--- src/rtl/rx_flag_destuff_if.sv ---
// Bus between the HDLC serial line and the receive front end.
// The master drives the line and the enable. The slave (rx_flag_destuff) drives the status and octets.
interface rx_flag_destuff_if;
  logic       Rx;
  logic       RxEN;
  logic       Rx_FlagDetect;
  logic       Rx_AbortDetect;
  logic       Rx_AbortSignal;
  logic       Rx_ValidFrame;
  logic       Rx_EoF;
  logic       Rx_FrameErr;
  logic       Rx_NewByte;
  logic [7:0] Rx_Byte;

  modport master (
    output Rx, RxEN,
    input  Rx_FlagDetect, Rx_AbortDetect, Rx_AbortSignal, Rx_ValidFrame,
           Rx_EoF, Rx_FrameErr, Rx_NewByte, Rx_Byte
  );

  modport slave (
    input  Rx, RxEN,
    output Rx_FlagDetect, Rx_AbortDetect, Rx_AbortSignal, Rx_ValidFrame,
           Rx_EoF, Rx_FrameErr, Rx_NewByte, Rx_Byte
  );
endinterface

--- src/rtl/rx_flag_destuff.sv ---
// HDLC receive front end. It detects flags and aborts, removes stuffed zeros and assembles octets LSB-first.
// Three registered stages: the input shift register, the pattern match, then the frame FSM and datapath.
module rx_flag_destuff (
  input  logic             Clk,
  input  logic             Rst,
  rx_flag_destuff_if.slave rx_if
);

  localparam logic [1:0] IDLE  = 2'd0;
  localparam logic [1:0] ARMED = 2'd1;
  localparam logic [1:0] FRAME = 2'd2;

  logic [7:0] sr_q, sr_d;
  logic       flag_q, flag_d;
  logic       abort_q, abort_d;
  logic       bit_q, bit_d;
  logic [1:0] state_q, state_d;
  logic [2:0] skip_q, skip_d;
  logic [2:0] ones_q, ones_d;
  logic [2:0] bitcnt_q, bitcnt_d;
  logic [7:0] acc_q, acc_d;
  logic       got_byte_q, got_byte_d;
  logic       eof_q, eof_d;
  logic       err_q, err_d;
  logic       abort_sig_q, abort_sig_d;
  logic       new_byte_q, new_byte_d;
  logic [7:0] byte_q, byte_d;

  always_comb begin
    sr_d        = sr_q;
    flag_d      = flag_q;
    abort_d     = abort_q;
    bit_d       = bit_q;
    state_d     = state_q;
    skip_d      = skip_q;
    ones_d      = ones_q;
    bitcnt_d    = bitcnt_q;
    acc_d       = acc_q;
    got_byte_d  = got_byte_q;
    byte_d      = byte_q;
    eof_d       = 1'b0;
    err_d       = 1'b0;
    abort_sig_d = 1'b0;
    new_byte_d  = 1'b0;

    if (!rx_if.RxEN) begin
      sr_d       = 8'h00;
      flag_d     = 1'b0;
      abort_d    = 1'b0;
      bit_d      = 1'b0;
      state_d    = IDLE;
      skip_d     = 3'd0;
      ones_d     = 3'd0;
      bitcnt_d   = 3'd0;
      acc_d      = 8'h00;
      got_byte_d = 1'b0;
    end else begin
      sr_d    = {sr_q[6:0], rx_if.Rx};
      flag_d  = (sr_q == 8'h7E);
      abort_d = (sr_q == 8'h7F);
      bit_d   = sr_q[7];

      if (flag_q) begin
        // bit_q holds the flag's first bit; the skip count hides the other seven.
        skip_d = 3'd7;
        ones_d = 3'd0;
        if (state_q == IDLE) begin
          state_d = ARMED;
        end else if (state_q == FRAME) begin
          eof_d      = 1'b1;
          err_d      = (bitcnt_q != 3'd0) || !got_byte_q;
          bitcnt_d   = 3'd0;
          acc_d      = 8'h00;
          got_byte_d = 1'b0;
          state_d    = ARMED;
        end
      end else begin
        if (skip_q != 3'd0) begin
          skip_d = skip_q - 3'd1;
        end else if (state_q != IDLE) begin
          if (!bit_q && (ones_q == 3'd5)) begin
            ones_d = 3'd0;
          end else begin
            ones_d = bit_q ? ((ones_q == 3'd7) ? 3'd7 : ones_q + 3'd1) : 3'd0;
            acc_d  = {bit_q, acc_q[7:1]};
            if (bitcnt_q == 3'd7) begin
              bitcnt_d   = 3'd0;
              byte_d     = {bit_q, acc_q[7:1]};
              new_byte_d = 1'b1;
              got_byte_d = 1'b1;
            end else begin
              bitcnt_d = bitcnt_q + 3'd1;
            end
            if (state_q == ARMED) state_d = FRAME;
          end
        end

        // This overrides the data path. A byte completed by the abort's own leading zero is still delivered.
        if (abort_q) begin
          ones_d      = 3'd0;
          bitcnt_d    = 3'd0;
          acc_d       = 8'h00;
          got_byte_d  = 1'b0;
          state_d     = IDLE;
          abort_sig_d = (state_q == FRAME);
        end
      end
    end
  end

  always_ff @(posedge Clk or negedge Rst) begin
    if (!Rst) begin
      sr_q        <= 8'h00;
      flag_q      <= 1'b0;
      abort_q     <= 1'b0;
      bit_q       <= 1'b0;
      state_q     <= IDLE;
      skip_q      <= 3'd0;
      ones_q      <= 3'd0;
      bitcnt_q    <= 3'd0;
      acc_q       <= 8'h00;
      got_byte_q  <= 1'b0;
      eof_q       <= 1'b0;
      err_q       <= 1'b0;
      abort_sig_q <= 1'b0;
      new_byte_q  <= 1'b0;
      byte_q      <= 8'h00;
    end else begin
      sr_q        <= sr_d;
      flag_q      <= flag_d;
      abort_q     <= abort_d;
      bit_q       <= bit_d;
      state_q     <= state_d;
      skip_q      <= skip_d;
      ones_q      <= ones_d;
      bitcnt_q    <= bitcnt_d;
      acc_q       <= acc_d;
      got_byte_q  <= got_byte_d;
      eof_q       <= eof_d;
      err_q       <= err_d;
      abort_sig_q <= abort_sig_d;
      new_byte_q  <= new_byte_d;
      byte_q      <= byte_d;
    end
  end

  assign rx_if.Rx_FlagDetect  = flag_q;
  assign rx_if.Rx_AbortDetect = abort_q;
  assign rx_if.Rx_AbortSignal = abort_sig_q;
  assign rx_if.Rx_ValidFrame  = (state_q == FRAME);
  assign rx_if.Rx_EoF         = eof_q;
  assign rx_if.Rx_FrameErr    = err_q;
  assign rx_if.Rx_NewByte     = new_byte_q;
  assign rx_if.Rx_Byte        = byte_q;

endmodule

--- src/flat_wrapper.sv ---
// flat-port wrapper written by rule: the top's interface ports become plain ports
module rx_flag_destuff_flat 
  (Clk, Rst, rx_if_Rx, rx_if_RxEN, rx_if_Rx_FlagDetect, rx_if_Rx_AbortDetect, rx_if_Rx_AbortSignal, rx_if_Rx_ValidFrame, rx_if_Rx_EoF, rx_if_Rx_FrameErr, rx_if_Rx_NewByte, rx_if_Rx_Byte);
  rx_flag_destuff_if rx_if_i ();
  input  logic Clk;
  input  logic Rst;
  input wire logic [$bits(rx_if_i.Rx)-1:0] rx_if_Rx;
  input wire logic [$bits(rx_if_i.RxEN)-1:0] rx_if_RxEN;
  output wire logic [$bits(rx_if_i.Rx_FlagDetect)-1:0] rx_if_Rx_FlagDetect;
  output wire logic [$bits(rx_if_i.Rx_AbortDetect)-1:0] rx_if_Rx_AbortDetect;
  output wire logic [$bits(rx_if_i.Rx_AbortSignal)-1:0] rx_if_Rx_AbortSignal;
  output wire logic [$bits(rx_if_i.Rx_ValidFrame)-1:0] rx_if_Rx_ValidFrame;
  output wire logic [$bits(rx_if_i.Rx_EoF)-1:0] rx_if_Rx_EoF;
  output wire logic [$bits(rx_if_i.Rx_FrameErr)-1:0] rx_if_Rx_FrameErr;
  output wire logic [$bits(rx_if_i.Rx_NewByte)-1:0] rx_if_Rx_NewByte;
  output wire logic [$bits(rx_if_i.Rx_Byte)-1:0] rx_if_Rx_Byte;
  assign rx_if_i.Rx = rx_if_Rx;
  assign rx_if_i.RxEN = rx_if_RxEN;
  assign rx_if_Rx_FlagDetect = rx_if_i.Rx_FlagDetect;
  assign rx_if_Rx_AbortDetect = rx_if_i.Rx_AbortDetect;
  assign rx_if_Rx_AbortSignal = rx_if_i.Rx_AbortSignal;
  assign rx_if_Rx_ValidFrame = rx_if_i.Rx_ValidFrame;
  assign rx_if_Rx_EoF = rx_if_i.Rx_EoF;
  assign rx_if_Rx_FrameErr = rx_if_i.Rx_FrameErr;
  assign rx_if_Rx_NewByte = rx_if_i.Rx_NewByte;
  assign rx_if_Rx_Byte = rx_if_i.Rx_Byte;
  rx_flag_destuff u_core (.Clk(Clk), .Rst(Rst), .rx_if(rx_if_i));
endmodule
--- config.mk ---
export PLATFORM = asap7
export DESIGN_NAME = rx_flag_destuff_flat
export DESIGN_NICKNAME = d
export VERILOG_FILES = /design/src/rtl/rx_flag_destuff_if.sv /design/src/rtl/rx_flag_destuff.sv /design/src/flat_wrapper.sv
export SDC_FILE = /design/constraint.sdc
export NUM_CORES = 1
export LEC_CHECK = 0
export ABC_AREA = 0
export BUFFER_PORTS_ARGS = -buffer_cell BUFx2_ASAP7_75t_R
export CORE_UTILIZATION = 43
export CORNER = WC
export CTS_BUF_LIST = BUFx8_ASAP7_75t_R
export CTS_CLUSTER_DIAMETER = 30
export CTS_CLUSTER_SIZE = 10
export DETAILED_ROUTE_END_ITERATION = 16
export GPL_TIMING_DRIVEN = 0
export MAX_ROUTING_LAYER = M5
export SLEW_MARGIN = 20
export SYNTH_ARGS = -nofsm -noshare
export SYNTH_HDL_FRONTEND = slang
export SYNTH_SLANG_ARGS = --single-unit
--- constraint.sdc ---
# times in ps, capacitances in fF
create_clock -name Clk -period 540 [get_ports Clk]
set_input_delay 81 -clock Clk [delete_from_list [all_inputs] [get_ports Clk]]
set_output_delay 81 -clock Clk [all_outputs]
set_load 5 [all_outputs]
# Yosys cells after proc, flatten, opt, wreduce, memory -nomap -nowiden
# Index checks and enable logic that the tools add are counted.
dict set report op_classes {
  mux 67
  bitwise 3
  n_eq_ne 16
  addsub 3
  reduce_logical 13
}
# op count
set op_table {}
lappend op_table {{8-bit two-way mux} 9}
lappend op_table {{3-bit two-way mux} 20}
lappend op_table {{1-bit two-way mux} 29}
lappend op_table {{2-bit two-way mux} 9}
lappend op_table {{8-bit by 7-bit == test with 1-bit output (second input constant)} 2}
lappend op_table {{4-bit by 1-bit != test with 1-bit output (second input constant)} 3}
lappend op_table {{6-bit AND reduction} 2}
lappend op_table {{5-bit AND reduction} 2}
lappend op_table {{3-bit == test (second input constant)} 3}
lappend op_table {{4-bit by 2-bit != test with 1-bit output (second input constant)} 2}
lappend op_table {{3-bit by 1-bit adder with 3-bit output (second input constant)} 2}
lappend op_table {{3-bit != test (second input constant)} 2}
lappend op_table {{3-bit nonzero test} 2}
lappend op_table {{4-bit != test (second input constant)} 1}
lappend op_table {{3-bit by 1-bit != test with 1-bit output (second input constant)} 1}
lappend op_table {{1-bit inverter} 3}
lappend op_table {{3-bit by 1-bit subtractor with 3-bit output (second input constant)} 1}
lappend op_table {{2-bit by 1-bit == test with 1-bit output (second input constant)} 1}
lappend op_table {{2-bit == test (second input constant)} 1}
lappend op_table {{1-bit logical NOT} 2}
lappend op_table {{2-bit logical NOT} 1}
lappend op_table {{2-bit AND reduction} 1}
lappend op_table {{2-bit nonzero test} 1}
lappend op_table {{1-bit logical AND} 1}
lappend op_table {{1-bit logical OR} 1}
dict set report totals {
  output_inout_bits 15
  input_bits 4
  elab_cells 117
  register_bits 43
}

# Depth between registers and ports, before layout
# Gate-level depths: netlist of run 1.
dict set report depth {
  word_depth 9
  depth_mapped 7
  ltp_nobuf 4
}

# Least setup slack after synthesis of run 1
# OpenSTA, ideal clock, no wires.
dict set report synth_timing {
  path_kind {flip-flop to flip-flop}
  from {register u_core.ones_q[1]}
  to {register u_core.acc_q[2]}
  slack_ps 148.9
  required_time_ps 500.8
  path_stages_with_launch 7
  period_less_slack_ps 391.1
  t_arrival_ps 351.9
  setup_time_ps 39.2
  n_path_buf 2
  path_cell_list {DFFASRHQNx1 > AND2x2 > AO221x1 > BUFx2 > BUFx3 > OR3x1 > OAI21x1}
}
dict set report synth_via {
  elab_chain_cells 4
}
# item line_no
set synth_lines {}
lappend synth_lines {{from (decl)} rx_flag_destuff.sv:19} ;# logic [2:0] ones_q, ones_d;
lappend synth_lines {{from (signal assigned)} rx_flag_destuff.sv:135} ;# ones_q <= ones_d;
lappend synth_lines {{3-bit == test} rx_flag_destuff.sv:81} ;# if (!bit_q && (ones_q == 3'd5)) begin
lappend synth_lines {{1-bit logical AND} rx_flag_destuff.sv:81}
lappend synth_lines {{4-bit by 2-bit != test with 1-bit output (no source line)} n/a}
lappend synth_lines {{5-bit AND reduction (no source line)} n/a}
lappend synth_lines {{to (signal assigned)} rx_flag_destuff.sv:121} ;# acc_q <= 8'h00;
lappend synth_lines {{to (signal assigned)} rx_flag_destuff.sv:137} ;# acc_q <= acc_d;
lappend synth_lines {{to (decl)} rx_flag_destuff.sv:21} ;# logic [7:0] acc_q, acc_d;
# No other way between the ends.
# A chain may end at the register's enable or synchronous reset.

# Worst setup path after layout of run 1
dict set report layout_timing {
  from {register u_core.ones_q[1]}
  to {register u_core.acc_q[5]}
}
# Same word-level chain as after synthesis.

==> results of run 1 <==
-- placed cells by master, fill, tap and decap left out, types with 2 or more instances in the layout --
cell type / count
BUFx3: 4
BUFx2: 21
OR2x2: 4
AND3x1: 6
BUFx8: 6
INVx2: 2
INVx1: 24
AND4x1: 2
AND2x2: 9
OA211x2: 5
NAND2x1: 6
OR3x1: 12
TIEHIx1: 42
AO21x1: 5
DFFASRHQNx1: 42
OA21x2: 11
AOI221x1: 2
NOR2x1: 14
OR4x1: 2
AOI21x1: 10
OAI21x1: 9
BUFx6f: 5
-- final cells by class --
cell class,instances,area [um2]
fill,362,31.0
multi-input combinational,106,11.0
clock buffer,6,1.05
inverter,26,1.18
timing repair buffer,18,1.33
buffer,12,1.28
sequential,42,15.9
clock inverter,2,0.146
tap,60,1.75
tie,42,1.84
-- metal layers --
metal	GRT usage	vias up	part of all wire
M1	-	710	-
M2	0.139	1022	0.42
M3	0.110	82	0.50
M4	0.0180	18	0.055
M5	0.0175	0	0.028
M6	-	0	0
M7	-	-	0
-- how the worst max path moves through the flow --
stage,start,cells after the start,endpoint
3_3_place_gp,u_core.ones_q[1],6,u_core.acc_q[5]
3_5_place_dp,u_core.ones_q[1],6,u_core.acc_q[5]
2_1_floorplan,u_core.ones_q[1],6,u_core.acc_q[2]
4_1_cts,u_core.ones_q[1],6,u_core.acc_q[5]
5_1_grt,u_core.ones_q[1],6,u_core.acc_q[5]
6_report,u_core.ones_q[1],6,u_core.acc_q[5]
-- registers in the layout, indices dropped and copies added, names as in the netlist, 2 cells and up --
name	flops
u_core.state_q	2
u_core.bitcnt_q	3
u_core.ones_q	3
u_core.acc_q	7
u_core.sr_q	8
u_core.skip_q	3
u_core.rx_if.Rx_Byte	8
-- stage by stage --
| stage | std cells | power, uW | setup WS, ps |
|---|---|---|---|
| detailed placement | 306 | 52.9 | 125 |
| CTS | 314 | 107 | 124 |
| global placement | 306 | 52.8 | 126 |
| global route | 314 | 110 | 114 |
| floorplan | 228 | 50.6 | 149 |
| finish | 314 | 106 | 125 |
-- worst max-delay path: stages, from the launching register on --
cell         delay, ps
DFFASRHQNx1        122
AND2x2              55
AO221x1             43
BUFx2               45
BUFx3               48
OR3x1               52
OAI21x1             14
-- cells by family (layout without fill, tap and decap cells) --
| logic type | count (synthesis) | after routing | synth area share |
|---|---|---|---|
| other | 1 | 42 | 0.00149 |
| DFF | 42 | 42 | 0.541 |
| and+or+nand+nor | 59 | 59 | 0.184 |
| AOI/OAI and AO/OA | 47 | 47 | 0.189 |
| buffers and inverters | 38 | 64 | 0.0838 |
-- power by group through the flow --
stage          logic, uW  clock network [uW]  registers, uW
2_1_floorplan       5.38                   0           45.3
3_3_place_gp        7.52                   0           45.3
3_5_place_dp        7.56                   0           45.3
4_1_cts             7.58                55.4           44.2
5_1_grt             8.14                57.5           44.2
6_report            7.58                54.4           44.2
==> flow_summary.toml, run 1 <==
[global_route]
grt_pass1_wl_um = 803
grt_usage = 0.0752
grt_max_degree = 43
overflow = 0
grt_pass1_vias = 1713

[detailed_routing]
vias = 1832
wl_m3_um = 234
wl_m4_um = 26
dr.pass1.iters = 2
wl_m2_um = 198
drc = 0
drtIter0Drc = 73
wl_per_cell_um = 1.50
postRouteAntennaNets = 0
drt-vias-per-instance = 5.83
drt_wl_total_um = 472

[critical_path]
r2r_end = "u_core.acc_q[5]"
crit_arrival_ps = 451
critPathMaxFanout = 10
startpoint_type = "flip-flop"
worst-r2r-cell-count = 6
r2r_slack_ps = 125
criticalPathCategory = "reg -> reg"
timing.rr.start = "u_core.ones_q[1]"
crit_required_ps = 576
end_kind = "flip-flop"

[sta]
maxSlewViolCount = 0
fmax_ghz = 2.41
fin_crit_sh = 0.769
worst_clock_skew_ps = 3.77
rsz0062_at_grt = "no"
finalHoldViolations = 0
whs_ps = 39.3
fin_crit_ps = 415
tightestPinTransition_ps = 191
slew_headroom = 0.404
setup_tns_ps = 0
final-setup-viol-count = 0

[power_and_ir_drop]
powerDensity_nw_per_um2 = 2990
seqPwrFrac = 0.416
swShare = 0.277
p_int_uw = 76.5
pwr-share-comb = 0.071
peakVddDrop_mv = 1.05
p_switching_uw = 29.4
clkPwrFrac = 0.512
power.leakage_uw = 0.369

[die]
die-area_um2 = 105
start_util = 0.442
rows = 30
core_region_area_um2 = 66.5
die_h_um = 10.3
fp.dieW_um = 10.3
ios = 19

[synth]
synth_ff_type = "DFFASRHQNx1"
syn_avg_cell_area_um2 = 0.157
synthArstFlopShare = 1.00
seq_area_frac_synth = 0.541
yosysMostFrequentCell = "DFFASRHQNx1"
syn-instance-count = 187
syn-cell-area_um2 = 29.4
synth_top_area_cell = "DFFASRHQNx1"
synth_area_leaders = "DFFASRHQNx1 54%, NOR2x1 4.2%, AOI21x1 4.0%, OA21x2 3.8%, INVx1 3.6%"
synth-seq-cells = 42
synth.distinct_cells = 31
yosys.area.top_type_share = 0.541
synth_common_cells = "42 x DFFASRHQNx1, 24 x INVx1, 14 x NOR2x1, 12 x OR3x1, 11 x OA21x2"
yosysWarnings = 1

[clock_network]
cts_hold_buf = 0
postCtsSetupBuffers = 0
ctsLongestPathBuffers = 2
path_clk_slew_ps = 25
cts_made_buffers = 5
ctsResizeCount = 0
cts.sinks = 42
root_buffer = "BUFx8"
clock_latency_ps = 68
htreeDepth = 2
cts_tree = "built"

[cells_and_area]
nets = 257
antennaDiodeCount = 0
postLayoutCellArea_um2 = 35.5
final_layout_size_suffix_gt1_frac = 0.280
utilization = 0.534
area_growth_syn_to_layout_pct = 20.6

[min_path]
hold_start = "rx_if_Rx"
min_path_cells = 2
hold_path_end = "u_core.sr_q[0]"
hold_path.class = "in -> reg"

[placed_design]
hpwl_um = 342
dpl_cell_area_um2 = 34.3
gp_congestion = 0.543
io_buffers = 18

[outcome]
status = "complete, no violations"

[job]
max_cap_viol_count = 0
(Power assumes the default switching activity.)
==> run 2: changes to the inputs <==
==> constraint.sdc (replaced) <==
# times in ps, capacitances in fF
create_clock -name Clk -period 400 [get_ports Clk]
set_input_delay 60 -clock Clk [delete_from_list [all_inputs] [get_ports Clk]]
set_output_delay 60 -clock Clk [all_outputs]
set_load 5 [all_outputs]
==> run 2 against run 1 <==
Sequential cell count did not move. Global-route usage barely moved. Hold slack got worse by 21 ps. Power rose by 35%. Fmax rose by 6.8%. Critical path type unchanged. Critical endpoint is now u_core.rx_if.Rx_Byte[7].
==> flow_summary.toml, run 2 (synthesis results as in run 1) <==
[outcome]
status = "complete, no violations"

[detailed_routing]
dr.pass1.iters = 2
drt_wl_total_um = 478
drc = 0
drt-vias-per-instance = 5.74
wl_m2_um = 202
wl_m3_um = 240
drtIter0Drc = 48
vias = 1859
postRouteAntennaNets = 0
wl_per_cell_um = 1.48
wl_m4_um = 24

[clock_network]
clock_latency_ps = 68
path_clk_slew_ps = 24
cts.sinks = 42
root_buffer = "BUFx8"
cts_tree = "built"
htreeDepth = 2
ctsLongestPathBuffers = 2
cts_made_buffers = 5

[cells_and_area]
utilization = 0.545
antennaDiodeCount = 0
nets = 267
area_growth_syn_to_layout_pct = 23.2
postLayoutCellArea_um2 = 36.2
final_layout_size_suffix_gt1_frac = 0.307
fillers = 365
final_cell_mix = "42 x DFFASRHQNx1, 42 x TIEHIx1, 31 x BUFx2"

[global_route]
grt_max_degree = 43
grt_pass1_vias = 1729
overflow = 0
grt_pass1_wl_um = 805
grt_usage = 0.0755

[sta]
fmax_ghz = 2.57
maxSlewViolCount = 0
finalHoldViolations = 0
rsz0062_at_grt = "yes"
slew_headroom = 0.407
tightestPinTransition_ps = 190
worst_clock_skew_ps = 3.75
final-setup-viol-count = 0
fin_crit_ps = 389
fin_crit_sh = 0.972

[power_and_ir_drop]
swShare = 0.278
seqPwrFrac = 0.415
powerDensity_nw_per_um2 = 3970
power.leakage_uw = 0.384
p_switching_uw = 39.9
clkPwrFrac = 0.513
peakVddDrop_mv = 1.42
p_int_uw = 103
pwr-share-comb = 0.072

[job]
max_cap_viol_count = 0

[placed_design]
dpl_cell_area_um2 = 34.3
gp_congestion = 0.543
hpwl_um = 342
io_buffers = 18

[die]
die-area_um2 = 105
die_h_um = 10.3
core_region_area_um2 = 66.5
fp.dieW_um = 10.3
rows = 30
ios = 19
start_util = 0.442

[critical_path]
end_kind = "flip-flop"
r2r_slack_ps = 11
crit_required_ps = 442
timing.rr.start = "u_core.bitcnt_q[0]"
startpoint_type = "flip-flop"
r2r_end = "u_core.rx_if.Rx_Byte[7]"
crit_end = "u_core.rx_if.Rx_Byte[7]"
criticalPathCategory = "reg -> reg"
crit_arrival_ps = 431
worst-r2r-cell-count = 5
critPathMaxFanout = 8
critPathLaunch = "u_core.bitcnt_q[0]"

[min_path]
hold_path.class = "in -> reg"
-- run 2: cell types whose count changed in the layout (fill, tap and decap cells not counted) --
cell | before | now
BUFx4f | 0 | 1
BUFx2 | 21 | 31
BUFx3 | 4 | 3
-- run 2: worst min-delay path by stage --
stage	start	end	slack [ps]	depth (start not counted)
2_1_floorplan	Rst	u_core.acc_q[1]	32	0
3_3_place_gp	u_core.sr_q[3]	u_core.sr_q[4]	81	1
3_5_place_dp	u_core.sr_q[2]	u_core.sr_q[3]	81	1
4_1_cts	rx_if_Rx	u_core.sr_q[0]	18	2
5_1_grt	rx_if_Rx	u_core.sr_q[0]	16	2
6_report	rx_if_Rx	u_core.sr_q[0]	18	2
-- run 2: metrics by stage --
stage / worst slack [ps] / hold WS [ps] / power [uW] / TNS (ps) / cells
after floorplan: 8.95 / 31.8 / 68.3 / 0 / 228
after global placement: -13.5 / 80.8 / 71.2 / -97.3 / 306
after detailed placement: -14.9 / 81.0 / 71.2 / -113 / 306
after CTS: 1.83 / 17.7 / 145 / 0 / 317
after global routing: -3.94 / 15.9 / 148 / -3.94 / 324
final: 11.1 / 18.2 / 144 / 0 / 324
-- run 2: power groups by stage --
| stage | Combinational, uW | Sequential (uW) | Clock, uW |
|---|---|---|---|
| after global placement | 10.1 | 61.1 | 0 |
| after global routing | 11.2 | 59.6 | 77.6 |
| after CTS | 10.1 | 59.7 | 74.8 |
| after detailed placement | 10.1 | 61.1 | 0 |
| final | 10.4 | 59.6 | 73.6 |
| after floorplan | 7.18 | 61.1 | 0 |
-- run 2: worst max-delay path: stages, from the launching register on --
cell,delay (ps)
DFFASRHQNx1,86
BUFx2,49
OR3x1,56
AO21x1,41
NOR3x1,71
OA21x2,56
-- run 2: cell type report --
| type | count | area, um2 | share of cell area |
|---|---|---|---|
| Buffer | 12 | 1.31 | 0.0362 |
| Clock buffer | 6 | 1.05 | 0.0290 |
| Clock inverter | 2 | 0.146 | 0.00402 |
| Inverter | 26 | 1.18 | 0.0326 |
| Multi-Input combinational cell | 106 | 11.0 | 0.303 |
| Sequential cell | 42 | 15.9 | 0.439 |
| Tap cell | 60 | 1.75 | 0.0483 |
| Tie cell | 42 | 1.84 | 0.0507 |
| Timing Repair Buffer | 28 | 2.06 | 0.0567 |
-- run 2: repair_timing --
action | 4_1_cts | 5_1_grt
setup buffers | 3 | 7
pin swaps | 0 | 1
hold buffers | 0 | 0
setup endpoints to repair | 9 | 12
gates resized for setup | 0 | 1
-- run 2: per-layer routing --
layer  track usage  share of wire  up-vias
M1               -              -      730
M2           0.138           0.42     1046
M3           0.111           0.50       67
M4          0.0180          0.050       16
M5          0.0175          0.025        0
M6               -              0        0
M7               -              0        -
==> run 3: changes to the inputs <==
--- a/config.mk
+++ b/config.mk
@@ -5,9 +5,10 @@
 export SDC_FILE = /design/constraint.sdc
 export NUM_CORES = 1
 export LEC_CHECK = 0
-export ABC_AREA = 0
+export ABC_AREA = 1
 export BUFFER_PORTS_ARGS = -buffer_cell BUFx2_ASAP7_75t_R
-export CORE_UTILIZATION = 43
+export CORE_MARGIN = 1
+export CORE_UTILIZATION = 42
 export CORNER = WC
 export CTS_BUF_LIST = BUFx8_ASAP7_75t_R
 export CTS_CLUSTER_DIAMETER = 30
==> run 3 against run 2 <==
Core utilization shrank 1.8 points. Cell area grew 4.5%. Sequential cell count is the same. Via count grew 0.75%. Die area grew 7.5%. Largest power group unchanged. Sequential share of layout area shrank 1.9 points. Synthesized cell count grew 12%. First-iteration DRC count shrank 40%. Hold slack gained 1.1 ps. Fmax grew 3.8%. Setup slack gained 14 ps.
==> flow_summary.toml, run 3 <==
[clock_network]
path_clk_slew_ps = 23
ctsResizeCount = 0
clock_latency_ps = 68
cts_made_buffers = 5
root_buffer = "BUFx8"
cts.sinks = 42
cts_tree = "built"
cts_hold_buf = 0
htreeDepth = 2
ctsLongestPathBuffers = 2
postCtsSetupBuffers = 0

[power_and_ir_drop]
power.leakage_uw = 0.360
powerDensity_nw_per_um2 = 4200
p_total_uw = 159
peakVddDrop_mv = 1.36

[critical_path]
cp_common_cell = "OAI21x1"
crit_arrival_ps = 412
startpoint_type = "flip-flop"
path_cells = "AND2x2 > INVx1 > NAND3x1 > OAI21x1 > OAI21x1"
criticalPathCategory = "reg -> reg"
crit_buf_inv = 1
critPathMaxFanout = 8
slowest_stage = "DFFASRHQNx1"
critPathTopFamily = "simple AND/OR/NAND/NOR gates"
end_kind = "flip-flop"
r2r_slack_ps = 26
crit_required_ps = 437
slowest_delay_ps = 118

[placed_design]
place_ws_ps = 6.36
hpwl_um = 350
gp_congestion = 0.560
io_buffers = 18
dpl_cell_area_um2 = 36.3

[detailed_routing]
drt_wl_total_um = 476
drt-vias-per-instance = 5.46
postRouteAntennaNets = 0
wl_m2_um = 197
wl_m4_um = 29
drc = 0
dr.pass1.iters = 2
wl_per_cell_um = 1.39
maxUsedRoutingLayer = "M5"
wl_m3_um = 233
drtIter0Drc = 29
vias = 1873

[sta]
finalHoldViolations = 0
fmax_ghz = 2.67
slew_headroom = 0.414
rsz0062_at_grt = "no"
maxSlewViolCount = 0
worst_clock_skew_ps = 3.59
fin_crit_sh = 0.936
fin_crit_ps = 374
tightestPinTransition_ps = 188
setup_slack_ps = 25.5
final-setup-viol-count = 0
setup_tns_ps = 0

[synth]
syn-instance-count = 210
syn-cell-area_um2 = 31.4
synth_common_cells = "42 x DFFASRHQNx1, 39 x OAI21x1, 34 x INVx1, 22 x NOR2x1, 21 x NAND2x1"
seq_area_frac_synth = 0.507
yosysWarnings = 1
synth_area_leaders = "DFFASRHQNx1 51%, OAI21x1 14%, NOR2x1 6.1%, NAND2x1 5.9%, INVx1 4.7%"
synthSimpleGateAreaFrac = 0.239
synth_comb_area_leader = "simple AND/OR/NAND/NOR gates"
yosysMostFrequentCell = "DFFASRHQNx1"
synth_xor_area_frac = 0
synthAdderAreaFrac = 0
synth-seq-cells = 42
synth.distinct_cells = 25
synthArstFlopShare = 1.00
synth_top_area_cell = "DFFASRHQNx1"
synth_ff_type = "DFFASRHQNx1"
yosys.area.top_type_share = 0.507
syn_avg_cell_area_um2 = 0.149
synth-compound-area-share = 0.180

[cells_and_area]
final_layout_size_suffix_gt1_frac = 0.203
nets = 285
utilization = 0.527
final_cell_mix = "42 x DFFASRHQNx1, 42 x TIEHIx1, 39 x OAI21x1"
postLayoutCellArea_um2 = 37.9
seqCellArea_um2 = 15.9
area_growth_syn_to_layout_pct = 20.7
fillers = 393
antennaDiodeCount = 0
multi_input_area_um2 = 13.2

[die]
rows = 31
die-area_um2 = 113
core_region_area_um2 = 71.9
die_h_um = 10.6
ios = 19
fp.dieW_um = 10.6
start_util = 0.437

[global_route]
grt_max_degree = 43
overflow = 0
grt_pass1_wl_um = 815
grt_pass1_vias = 1774
grt_usage = 0.0737

[min_path]
hold_path.class = "in -> reg"

[job]
max_cap_viol_count = 0

[outcome]
status = "complete, no violations"
[run 3: cells by family (layout without fill, tap and decap cells)]
kind of cell | count (synthesis) | count (layout)
AND/OR/NAND/NOR | 76 | 76
AO/OA/AOI/OAI | 49 | 49
flip-flops | 42 | 42
buffers and inverters | 42 | 72
other | 1 | 42
[run 3: area by class of cell]
type                       instances  area share
sequential                        42       0.420
multi-input combinational        125       0.347
inverter                          38      0.0458
tap                               62      0.0477
timing repair buffer              23      0.0466
buffer                             4      0.0142
clock inverter                     1     0.00192
tie                               42      0.0485
clock buffer                       6      0.0277
[run 3: routing by layer]
layer,vias to the layer above,track usage
M3,61,0.112
M4,16,0.0202
M2,1040,0.127
M6,0,-
M1,756,-
M7,-,-
M5,0,0.0180
[run 3: final timing paths]
path                       cells after the start               from                  endpoint
min                                            2           rx_if_Rx            u_core.sr_q[0]
max                                            5  u_core.state_q[1]   u_core.rx_if.Rx_Byte[4]
min in group asynchronous                      1                Rst   u_core.rx_if.Rx_Byte[2]
max reg2reg                                    5  u_core.state_q[1]   u_core.rx_if.Rx_Byte[4]
min reg2reg                                    1    u_core.acc_q[7]   u_core.rx_if.Rx_Byte[6]
max in group asynchronous                      1                Rst  u_core.rx_if.Rx_FrameErr
[run 3: per-stage QoR]
step	instances	hold WS, ps
final	343	19.4
after global routing	343	17.9
after CTS	338	18.9
after detailed placement	331	81.1
after global placement	331	80.3
after floorplan	251	31.8
[run 3: report_power, final]
part | total (uW) | internal [uW] | switching, uW
Combinational | 25.9 | 8.63 | 17.1
Clock | 71.6 | 40.6 | 31.0
Sequential | 61.6 | 59.1 | 2.45
